--- src/rtl/firebird7_in_gate1_tdr_pkg.sv ---
// rtl/firebird7_in_gate1_tdr_pkg.sv - shared types and helpers for the gate1 19-bit IJTAG TDR
// Purpose: chain-length and parity helpers plus the select/data field layout of the TDR.
// Ports: none (package).
package firebird7_in_gate1_tdr_pkg;

  localparam int TDR_WIDTH    = 19;
  localparam int PARITY_MAX_W = 64;

  // Field layout of the non-parity part of the chain, MSB first.
  typedef struct packed {
    logic                 sel;
    logic [TDR_WIDTH-1:0] data;
  } tdr_fields_t;

  // Select bit plus data, plus one parity bit when parity protection is built in.
  function automatic int tdr_len(input int width, input bit parity_en);
    return parity_en ? width + 2 : width + 1;
  endfunction

  // Even-parity bit over a zero-extended vector.
  function automatic logic parity(input logic [PARITY_MAX_W-1:0] v);
    return ^v;
  endfunction

endpackage

--- src/rtl/firebird7_in_gate1_tdr_update_reg.sv ---
// rtl/firebird7_in_gate1_tdr_update_reg.sv - enabled update register with parameterised reset value
// Purpose: holds one field of the TDR update stage; loads i_d when i_en is high.
// Ports:
//   i_clk   - TDR clock, posedge
//   i_rst_n - asynchronous active-low reset, loads RESET_VAL
//   i_en    - load enable
//   i_d     - next value
//   o_q     - registered value
module firebird7_in_gate1_tdr_update_reg #(
  parameter int           W         = 1,
  parameter logic [W-1:0] RESET_VAL = '0
) (
  input  logic         i_clk,
  input  logic         i_rst_n,
  input  logic         i_en,
  input  logic [W-1:0] i_d,
  output logic [W-1:0] o_q
);

  logic [W-1:0] r_q;

  always_ff @(posedge i_clk or negedge i_rst_n) begin
    if (!i_rst_n) begin
      r_q <= RESET_VAL;
    end else if (i_en) begin
      r_q <= i_d;
    end
  end

  assign o_q = r_q;

endmodule

--- src/rtl/firebird7_in_gate1_tessent_tdr_w19_ctl.sv ---
// rtl/firebird7_in_gate1_tessent_tdr_w19_ctl.sv - IJTAG TDR driving the IJTAG side of the 19-bit data mux
// Purpose: scan segment that captures the mux output and updates ijtag_data_in/ijtag_select.
// Optional feature macro: FIREBIRD7_IN_GATE1_TDR_PARITY_EN (adds an even-parity bit and sticky parity_error).
// Ports:
//   ijtag_tck     - TDR clock, all flops posedge
//   ijtag_reset   - asynchronous active-low reset
//   ijtag_sel     - segment select; when low the chain and update stage hold
//   ijtag_ce      - capture enable (wins over shift)
//   ijtag_se      - shift enable
//   ijtag_ue      - update enable
//   ijtag_si      - scan in, enters the chain MSB
//   ijtag_so      - scan out, chain LSB
//   data_out_fb   - mux output, capture source
//   ijtag_data_in - update-register data to the mux
//   ijtag_select  - update-register select to the mux (0 = functional path)
//   parity_error  - sticky update-parity error (constant 0 without the feature)
module firebird7_in_gate1_tessent_tdr_w19_ctl
  import firebird7_in_gate1_tdr_pkg::*;
#(
  parameter int               WIDTH        = 19,
  parameter logic [WIDTH-1:0] RESET_DATA   = '0,
  parameter logic             RESET_SELECT = 1'b0
) (
  input  logic             ijtag_tck,
  input  logic             ijtag_reset,
  input  logic             ijtag_sel,
  input  logic             ijtag_ce,
  input  logic             ijtag_se,
  input  logic             ijtag_ue,
  input  logic             ijtag_si,
  output logic             ijtag_so,
  input  logic [WIDTH-1:0] data_out_fb,
  output logic [WIDTH-1:0] ijtag_data_in,
  output logic             ijtag_select,
  output logic             parity_error
);

`ifdef FIREBIRD7_IN_GATE1_TDR_PARITY_EN
  localparam bit PARITY_EN = 1'b1;
`else
  localparam bit PARITY_EN = 1'b0;
`endif
  localparam int L = tdr_len(WIDTH, PARITY_EN);

  logic [L-1:0] r_sr;
  logic [L-1:0] w_capture;
  logic         w_upd_req;
  logic         w_upd_en;

`ifdef FIREBIRD7_IN_GATE1_TDR_PARITY_EN
  logic w_parity_ok;
  logic r_parity_error;

  assign w_capture   = {parity(PARITY_MAX_W'({ijtag_select, data_out_fb})), ijtag_select, data_out_fb};
  assign w_parity_ok = (r_sr[L-1] == parity(PARITY_MAX_W'(r_sr[WIDTH:0])));
  assign w_upd_en    = w_upd_req & w_parity_ok;

  // Sticky: a rejected update sets it; only a good update that returns the
  // mux to the functional path (select bit 0) clears it.
  always_ff @(posedge ijtag_tck or negedge ijtag_reset) begin
    if (!ijtag_reset) begin
      r_parity_error <= 1'b0;
    end else if (w_upd_req && !w_parity_ok) begin
      r_parity_error <= 1'b1;
    end else if (w_upd_en && !r_sr[WIDTH]) begin
      r_parity_error <= 1'b0;
    end
  end

  assign parity_error = r_parity_error;
`else
  assign w_capture    = {ijtag_select, data_out_fb};
  assign w_upd_en     = w_upd_req;
  assign parity_error = 1'b0;
`endif

  assign w_upd_req = ijtag_sel & ijtag_ue;

  // Capture has priority over shift; ce and se together never shift.
  always_ff @(posedge ijtag_tck or negedge ijtag_reset) begin
    if (!ijtag_reset) begin
      r_sr <= '0;
    end else if (ijtag_sel) begin
      if (ijtag_ce) begin
        r_sr <= w_capture;
      end else if (ijtag_se) begin
        r_sr <= {ijtag_si, r_sr[L-1:1]};
      end
    end
  end

  assign ijtag_so = r_sr[0];

  // Update samples the pre-edge chain, so a coincident capture/shift does not leak in.
  firebird7_in_gate1_tdr_update_reg #(
    .W         (WIDTH),
    .RESET_VAL (RESET_DATA)
  ) u_data_reg (
    .i_clk   (ijtag_tck),
    .i_rst_n (ijtag_reset),
    .i_en    (w_upd_en),
    .i_d     (r_sr[WIDTH-1:0]),
    .o_q     (ijtag_data_in)
  );

  firebird7_in_gate1_tdr_update_reg #(
    .W         (1),
    .RESET_VAL (RESET_SELECT)
  ) u_select_reg (
    .i_clk   (ijtag_tck),
    .i_rst_n (ijtag_reset),
    .i_en    (w_upd_en),
    .i_d     (r_sr[WIDTH]),
    .o_q     (ijtag_select)
  );

endmodule
--- config.mk ---
export PLATFORM = asap7
export DESIGN_NAME = firebird7_in_gate1_tessent_tdr_w19_ctl
export DESIGN_NICKNAME = d
export VERILOG_FILES = /design/src/rtl/firebird7_in_gate1_tdr_pkg.sv /design/src/rtl/firebird7_in_gate1_tdr_update_reg.sv /design/src/rtl/firebird7_in_gate1_tessent_tdr_w19_ctl.sv
export SDC_FILE = /design/constraint.sdc
export NUM_CORES = 1
export LEC_CHECK = 0
export BUFFER_PORTS_ARGS = -buffer_cell BUFx2_ASAP7_75t_R
export CORE_MARGIN = 1
export CORE_UTILIZATION = 35
export CORNER = BC
export DETAILED_ROUTE_END_ITERATION = 12
export SYNTH_ARGS = -nofsm -noshare
export SYNTH_HDL_FRONTEND = slang
export SYNTH_HIERARCHICAL = 1
export SYNTH_MINIMUM_KEEP_SIZE = 0
export SYNTH_SLANG_ARGS = --single-unit
export TNS_END_PERCENT = 5
--- constraint.sdc ---
# times in ps, capacitances in fF
create_clock -name ijtag_tck -period 180 [get_ports ijtag_tck]
set_input_delay 9 -clock ijtag_tck [delete_from_list [all_inputs] [get_ports ijtag_tck]]
set_output_delay 9 -clock ijtag_tck [all_outputs]
set_load 0.5 [all_outputs]
==> impl_metrics.toml, run 1 <==
[setup_path]
cp.required_ps = 171
crit_arrival_ps = 115
path_cells = "INVx1 > BUFx2"
critPathTopFamily = "flip-flops"
r2r-start = "r_sr[5]"
crit_slowest_cell = "DFFASRHQNx1"
slowest_delay_ps = 49
crit_type = "reg2out"
cp_num_buf_inv = 2
r2r-end = "r_sr[4]"
ff2ff_path_depth = 3
ff2ff_setup_slack_ps = 66
cp.depth = 2
cp-end-kind = "output port"
startpoint_type = "register"
crit_fanout = 2

[routing]
vias = 2140
vias_per_cell = 5.52
wl_um = 551
routedWlPerCell_um = 1.42
drc = 0
dr.first_iter.drc_count = 57
postRouteAntennaNets = 0
drt-pass1-iter-count = 2

[pwr]
swShare_pct = 30.3
p_sw_uw = 248
cellLeakagePower_nw = 16.6
power_frac_clock_pct = 22.9
p_comb_share_pct = 28.5
internal_power_uw = 571
power.density_nw_per_um2 = 21500
peakVddDrop_v = 0.00398
seqPwrFrac_pct = 48.7
finalPower_uw = 819

[final_layout]
seq_area_um2 = 15.2
final_cell_mix = "91 x BUFx2, 41 x INVx1, 40 x DFFASRHQNx1, 40 x TIEHIx1, 21 x NAND2x1"
fillerInstances = 465
finish.utilization_pct = 47.2
multi_input_area_um2 = 10.1
mostFrequentLayoutCell = "BUFx2"
fin_nets = 348
syn2layout_area_growth_pct = 31.5
fin_cells = 388
diodes = 0
drive_gt1_share_pct = 40.1
stdcell_area_um2 = 38.1

[floorplanning]
rows = 33
die_y_um = 11.1
start_util_pct = 35.9
fp.coreArea_um2 = 80.8
die_w_um = 11.1
die_area_um2 = 123
pin_count = 48

[sta]
holdWs_ps = 1.56
rsz0062_at_grt = "no"
min_period_ps = 124
finalHoldViolCount = 0
period_share_pct = 68.7
relSlewSlack_pct = 60.0
fin_tns_setup_ps = 0
max_freq_mhz = 8090
setup_violations = 0
worstMarginPinSlew_ps = 128
fin_ws_ps = 56.3
skew_ps = 4.05
slew_viol_final = 0

[run_status]
status = "completed"

[cts]
clockBufferDepth = 2
clk_pin_slew_ps = 26
hold_buffers = 39
postCtsSetupBuffers = 0
clock-root-buffer = "BUFx2"
cts_tree = "built"
cts_buffers = 5
clock_latency_ps = 40
cts_resized = 0
h-tree-depth = 2
cts_num_sinks = 40

[global_routing]
grt_max_degree = 41
grt_use_total_pct = 5.85
overflow = 0
grt_pass1_vias = 2178
grt_pass1_wl_um = 931

[placement]
dp_slack_ps = 27.6
io_buffers = 46
gp_routability_congestion = 0.512
dp_hpwl_um = 390
placed_area_um2 = 34.6
dp.cells = 342

[synthesis]
yosysWarnings = 34
yosysTopAreaCell = "DFFASRHQNx1"
synth_seq_cells = 40
ys_seq_area_share_pct = 52.3
synth_top_area_share_pct = 52.3
synth.area.top_cells = "DFFASRHQNx1 52%, OA211x2 8.0%, OR4x1 7.0%, NAND2x1 6.3%, INVx1 6.2%"
synth_cell_types = 17
syn_area_um2 = 29.0
syn_inst = 204
syn_area_per_cell_um2 = 0.142

[worst_hold_path]
hp-class = "in2async"

[job]
drv_cap = 0
-- registers in the layout, indices dropped and copies added, names as in the netlist --
name	flops
r_sr	20
u_data_reg/o_q	19
u_select_reg/o_q	1
-- worst max-delay path by stage --
stage	start	endpoint
2_1_floorplan	r_sr[11]	r_sr[10]
3_3_place_gp	ijtag_ce	r_sr[0]
4_1_cts	u_select_reg/o_q	ijtag_select
6_report	u_select_reg/o_q	ijtag_select
5_1_grt	u_select_reg/o_q	ijtag_select
3_5_place_dp	ijtag_ce	r_sr[2]
-- power groups by stage --
stage               logic [mW]  registers [mW]  clock network [mW]
floorplan                0.159           0.403                   0
global placement         0.216           0.408                   0
detailed placement       0.217           0.407                   0
CTS                      0.235           0.399               0.189
global route             0.248           0.403               0.198
finish                   0.233           0.399               0.187
-- cell usage after synthesis --
master,n
BUFx3,5
BUFx6f,2
NAND2x1,21
OA211x2,20
BUFx12f,2
INVx1,41
OR4x1,20
TIELOx1,1
AO21x1,9
AO21x2,11
DFFASRHQNx1,40
INVx4,1
BUFx2,6
TIEHIx1,3
OAI21x1,1
AND2x2,1
NOR2x1,20
-- kinds of logic after synthesis --
group / after synthesis / share of synthesized area (%)
simple gates: 62 / 19.7
flops: 40 / 52.3
other cells: 4 / 0.604
compound gates: 41 / 15.0
buf+inv: 57 / 12.3
-- cell type report --
type / instances / area share, %
timing repair buffer: 89 / 17.3
clock buffer: 7 / 1.76
inverter: 42 / 4.93
multi-input combinational: 103 / 26.4
tie: 41 / 4.71
tap: 66 / 5.05
sequential: 40 / 39.8
-- worst register-to-register path: stages (launching register included) --
cell	delay, ps
DFFASRHQNx1	48
INVx1	12
OR4x1	24
OA211x2	26
-- metal layers --
metal | track usage (%) | vias up | wire length (µm)
M6 | 0 | 0 | 0
M1 | - | 845 | -
M7 | 0 | - | 0
M5 | 2.46 | 0 | 28
M2 | 12.5 | 1145 | 209
M3 | 11.7 | 114 | 263
M4 | 2.00 | 36 | 50
Power figures use the tool's default switching activity.
==> run 2, diff against run 1 <==
==> constraint.sdc (replaced) <==
# times in ps, capacitances in fF
create_clock -name ijtag_tck -period 124 [get_ports ijtag_tck]
set_input_delay 6.2 -clock ijtag_tck [delete_from_list [all_inputs] [get_ports ijtag_tck]]
set_output_delay 6.2 -clock ijtag_tck [all_outputs]
set_load 0.5 [all_outputs]
==> impl_metrics.toml, run 2 (synthesis gave the netlist of run 1 again) <==
[run_status]
status = "completed"

[setup_path]
startpoint_type = "register"
crit_fanout = 2
ff2ff_setup_slack_ps = 11
cp-end-kind = "output port"
crit_type = "reg2out"
cp.required_ps = 118
crit_arrival_ps = 113

[final_layout]
drive_gt1_share_pct = 41.2
regMostFlops = "r_sr"
syn2layout_area_growth_pct = 34.3
stdcell_area_um2 = 38.9
fin_nets = 354
largest_reg_flops = 20
fin_cells = 394
mostFrequentLayoutCell = "BUFx2"
final_cell_mix = "92 x BUFx2, 41 x INVx1, 40 x DFFASRHQNx1, 40 x TIEHIx1, 21 x NAND2x1"
diodes = 0
finish.utilization_pct = 48.1

[routing]
vias = 2152
vias_per_cell = 5.46
drc = 0
dr.first_iter.drc_count = 50
wl_um = 564
postRouteAntennaNets = 0
routedWlPerCell_um = 1.43
drt-pass1-iter-count = 2

[global_routing]
grt_pass1_vias = 2220
overflow = 0
grt_pass1_wl_um = 970
grt_use_total_pct = 6.03
grt_max_degree = 28

[pwr]
swShare_pct = 30.0
p_sw_uw = 360
seqPwrFrac_pct = 48.3
peakVddDrop_v = 0.00578
power_frac_clock_pct = 22.4
cellLeakagePower_nw = 17.4
p_comb_share_pct = 29.4
finalPower_mw = 1.20
internal_power_uw = 838
power.density_nw_per_um2 = 30800

[sta]
finalHoldViolCount = 0
period_share_pct = 96.3
holdWs_ps = 0.580
setup_violations = 0
rsz0062_at_grt = "yes"
slew_viol_final = 0
fin_ws_ps = 4.54
min_period_ps = 119
relSlewSlack_pct = 87.0
max_freq_mhz = 8370
fin_tns_setup_ps = 0
worstMarginPinSlew_ps = 41.7
skew_ps = 2.92

[cts]
clockBufferDepth = 2
cts_num_sinks = 40
clock-root-buffer = "BUFx2"
clock_latency_ps = 38
h-tree-depth = 2
cts_tree = "built"
cts_buffers = 5
clk_pin_slew_ps = 25

[job]
drv_cap = 0

[floorplanning]
fp.coreArea_um2 = 80.8
die_area_um2 = 123
rows = 33
die_w_um = 11.1
die_y_um = 11.1
start_util_pct = 35.9
pin_count = 48

[placement]
dp_hpwl_um = 394
placed_area_um2 = 35.2
dp_slack_ps = 15.9
io_buffers = 46
dp.cells = 345
gp_routability_congestion = 0.519

[worst_hold_path]
hp-class = "in2async"
run 2: cell type report:
| class | count | area, µm² |
|---|---|---|
| Clock buffer | 7 | 0.671 |
| Inverter | 42 | 1.88 |
| Timing Repair Buffer | 95 | 7.41 |
| Multi-Input combinational cell | 103 | 10.1 |
| Fill cell | 461 | 41.9 |
| Tie cell | 41 | 1.79 |
| Tap cell | 66 | 1.92 |
| Sequential cell | 40 | 15.2 |
run 2: power by group through the flow:
stage | Sequential [mW] | Combinational, mW | Clock (mW)
final | 0.578 | 0.352 | 0.268
after global routing | 0.584 | 0.373 | 0.284
after CTS | 0.579 | 0.351 | 0.274
after detailed placement | 0.591 | 0.322 | 0
after global placement | 0.592 | 0.320 | 0
after floorplan | 0.585 | 0.231 | 0
run 2: what timing repair did:
| action | 4_1_cts | 5_1_grt |
|---|---|---|
| hold buffers | 41 | 0 |
| endpoints found under the setup margin | 0 | 2 |
| hold endpoints to repair | 37 | 0 |
| gates resized for setup | 0 | 1 |
| setup buffers | 0 | 1 |
run 2: worst paths after layout:
check                                     end              from  depth (start not counted)
setup / recovery                 ijtag_select  u_select_reg/o_q                          2
hold reg to reg             u_data_reg/o_q[5]           r_sr[5]                          2
min in group ijtag_tck               r_sr[19]          ijtag_si                          3
hold / removal                        r_sr[9]       ijtag_reset                          4
max in group asynchronous  u_data_reg/o_q[15]       ijtag_reset                          4
setup reg to reg                     r_sr[12]          r_sr[13]                          3
run 2: worst max-delay path, stage by stage (launching register included):
cell and delay [ps]:
DFFASRHQNx1 48, INVx1 13, BUFx3 14
run 2: per-layer routing:
| layer | global-route usage, % | vias to the layer above | wire, µm |
|---|---|---|---|
| M1 | - | 857 | - |
| M2 | 13.4 | 1170 | 228 |
| M3 | 11.9 | 90 | 263 |
| M4 | 1.77 | 35 | 41 |
| M5 | 2.42 | 0 | 29 |
| M6 | 0 | 0 | 0 |
| M7 | 0 | - | 0 |
==> run 3, diff against run 2 <==
--- a/config.mk
+++ b/config.mk
@@ -6,10 +6,10 @@
 export NUM_CORES = 1
 export LEC_CHECK = 0
 export BUFFER_PORTS_ARGS = -buffer_cell BUFx2_ASAP7_75t_R
-export CORE_MARGIN = 1
 export CORE_UTILIZATION = 35
 export CORNER = BC
 export DETAILED_ROUTE_END_ITERATION = 12
+export MAX_ROUTING_LAYER = M5
 export SYNTH_ARGS = -nofsm -noshare
 export SYNTH_HDL_FRONTEND = slang
 export SYNTH_HIERARCHICAL = 1
==> constraint.sdc (replaced) <==
# times in ps, capacitances in fF
create_clock -name ijtag_tck -period 95 [get_ports ijtag_tck]
set_input_delay 4.75 -clock ijtag_tck [delete_from_list [all_inputs] [get_ports ijtag_tck]]
set_output_delay 4.75 -clock ijtag_tck [all_outputs]
set_load 0.5 [all_outputs]
==> impl_metrics.toml, run 3 (synthesis gave the netlist of run 1 again) <==
[run_status]
status = "finished with violations"
violations = "negative setup slack"

[final_layout]
fillerInstances = 481
syn2layout_area_growth_pct = 48.5
finish.utilization_pct = 53.2
regMostFlops = "r_sr"
drive_gt1_share_pct = 48.0
largest_reg_flops = 20
mostFrequentLayoutCell = "BUFx2"
final_cell_mix = "74 x BUFx2, 61 x BUFx3, 41 x INVx1"
fin_nets = 396
diodes = 0

[sta]
slew_viol_final = 0
period_share_pct = 122
skew_ps = 3.69
setup_violations = 54
finalHoldViolCount = 0
rsz0062_at_grt = "yes"
min_period_ps = 116
worstMarginPinSlew_ps = 36.3
fin_ws_ps = -21.3
relSlewSlack_pct = 88.7
max_freq_mhz = 8600

[pwr]
cellLeakagePower_nw = 20.9
power.density_nw_per_um2 = 40600
peakVddDrop_v = 0.00920
finalPower_mw = 1.75

[routing]
vias = 2339
routedWlPerCell_um = 1.38
drc = 0
wl_m2_um = 233
highest_layer = "M5"
postRouteAntennaNets = 0
vias_per_cell = 5.35
drt-pass1-iter-count = 2
wl_um = 604
wl_m4_um = 43
dr.first_iter.drc_count = 7
wl_m3_um = 298

[setup_path]
slowest_delay_ps = 48
startpoint_type = "register"
cp_num_buf_inv = 2
crit_slowest_cell = "DFFASRHQNx1"
path_cells = "INVx1 > BUFx3"
critPathTopFamily = "flip-flops"
crit_arrival_ps = 112
crit_fanout = 2
crit_type = "reg2out"
cp.required_ps = 90
cp-end-kind = "output port"

[worst_hold_path]
hp-class = "in2reg"

[floorplanning]
die_area_um2 = 123
pin_count = 48
fp.coreArea_um2 = 80.8
rows = 33
start_util_pct = 35.9
die_w_um = 11.1
die_y_um = 11.1

[global_routing]
grt_use_total_pct = 8.26
grt_pass1_wl_mm = 1.03
grt_pass1_vias = 2386
overflow = 0
grt_max_degree = 22

[cts]
clock-root-buffer = "BUFx2"
h-tree-depth = 2
clk_pin_slew_ps = 25
clockBufferDepth = 2
cts_num_sinks = 40
clock_latency_ps = 40
cts_buffers = 5
cts_tree = "built"

[placement]
dp_hpwl_um = 428
gp_routability_congestion = 0.515
io_buffers = 46

[job]
drv_cap = 0
run 3: final timing paths:
check	start	end	slack, ps	cells past startpoint
hold / removal	ijtag_sel	u_data_reg/o_q[17]	3	3
min in group asynchronous	ijtag_reset	u_data_reg/o_q[0]	8	5
hold reg to reg	r_sr[0]	u_data_reg/o_q[0]	51	2
max in group asynchronous	ijtag_reset	u_data_reg/o_q[13]	43	6
setup reg to reg	r_sr[0]	r_sr[0]	-15	4
setup / recovery	u_select_reg/o_q	ijtag_select	-21	2
run 3: worst min-delay path, stage by stage:
cell	delay, ps
BUFx2	15
AND2x2	20
AO21x1	15
run 3: area by class of cell:
type | count | area, µm² | share of cell area [%]
multi-input combinational | 103 | 10.1 | 23.4
inverter | 42 | 1.88 | 4.37
sequential | 40 | 15.2 | 35.2
clock buffer | 7 | 0.671 | 1.56
timing repair buffer | 137 | 11.5 | 26.6
tap | 66 | 1.92 | 4.47
clock inverter | 1 | 0.0729 | 0.169
tie | 41 | 1.79 | 4.17
run 3: routing by layer:
layer  track usage (%)  vias up
M7                   -        -
M6                   -        0
M5                2.32        0
M4                1.58       37
M3                13.2      108
M2                13.7     1252
M1                   -      942
run 3: power breakdown:
part / total [mW] / internal (mW) / switching, mW
Sequential: 0.748 / 0.678 / 0.0702
Combinational: 0.625 / 0.389 / 0.236
Clock: 0.373 / 0.162 / 0.211
run 3: through the flow:
| step | setup WS, ps | area, µm² | TNS (ps) | std cells | hold WS [ps] |
|---|---|---|---|---|---|
| global route | -26.8 | 43.0 | -876 | 437 | 1.64 |
| finish | -21.3 | 43.0 | -672 | 437 | 2.84 |
| floorplan | -7.87 | 30.6 | -149 | 241 | -12.2 |
| CTS | -22.3 | 43.0 | -701 | 436 | 1.42 |
| detailed placement | -11.9 | 38.6 | -396 | 383 | 9.19 |
| global placement | -10.6 | 38.6 | -364 | 383 | 9.16 |
run 3: repair_timing:
item	CTS	global route
pin swaps	1	1
setup buffers	2	1
resized for setup	21	0
hold buffers	43	0
setup endpoints to repair	55	58
hold endpoints to repair	60	0
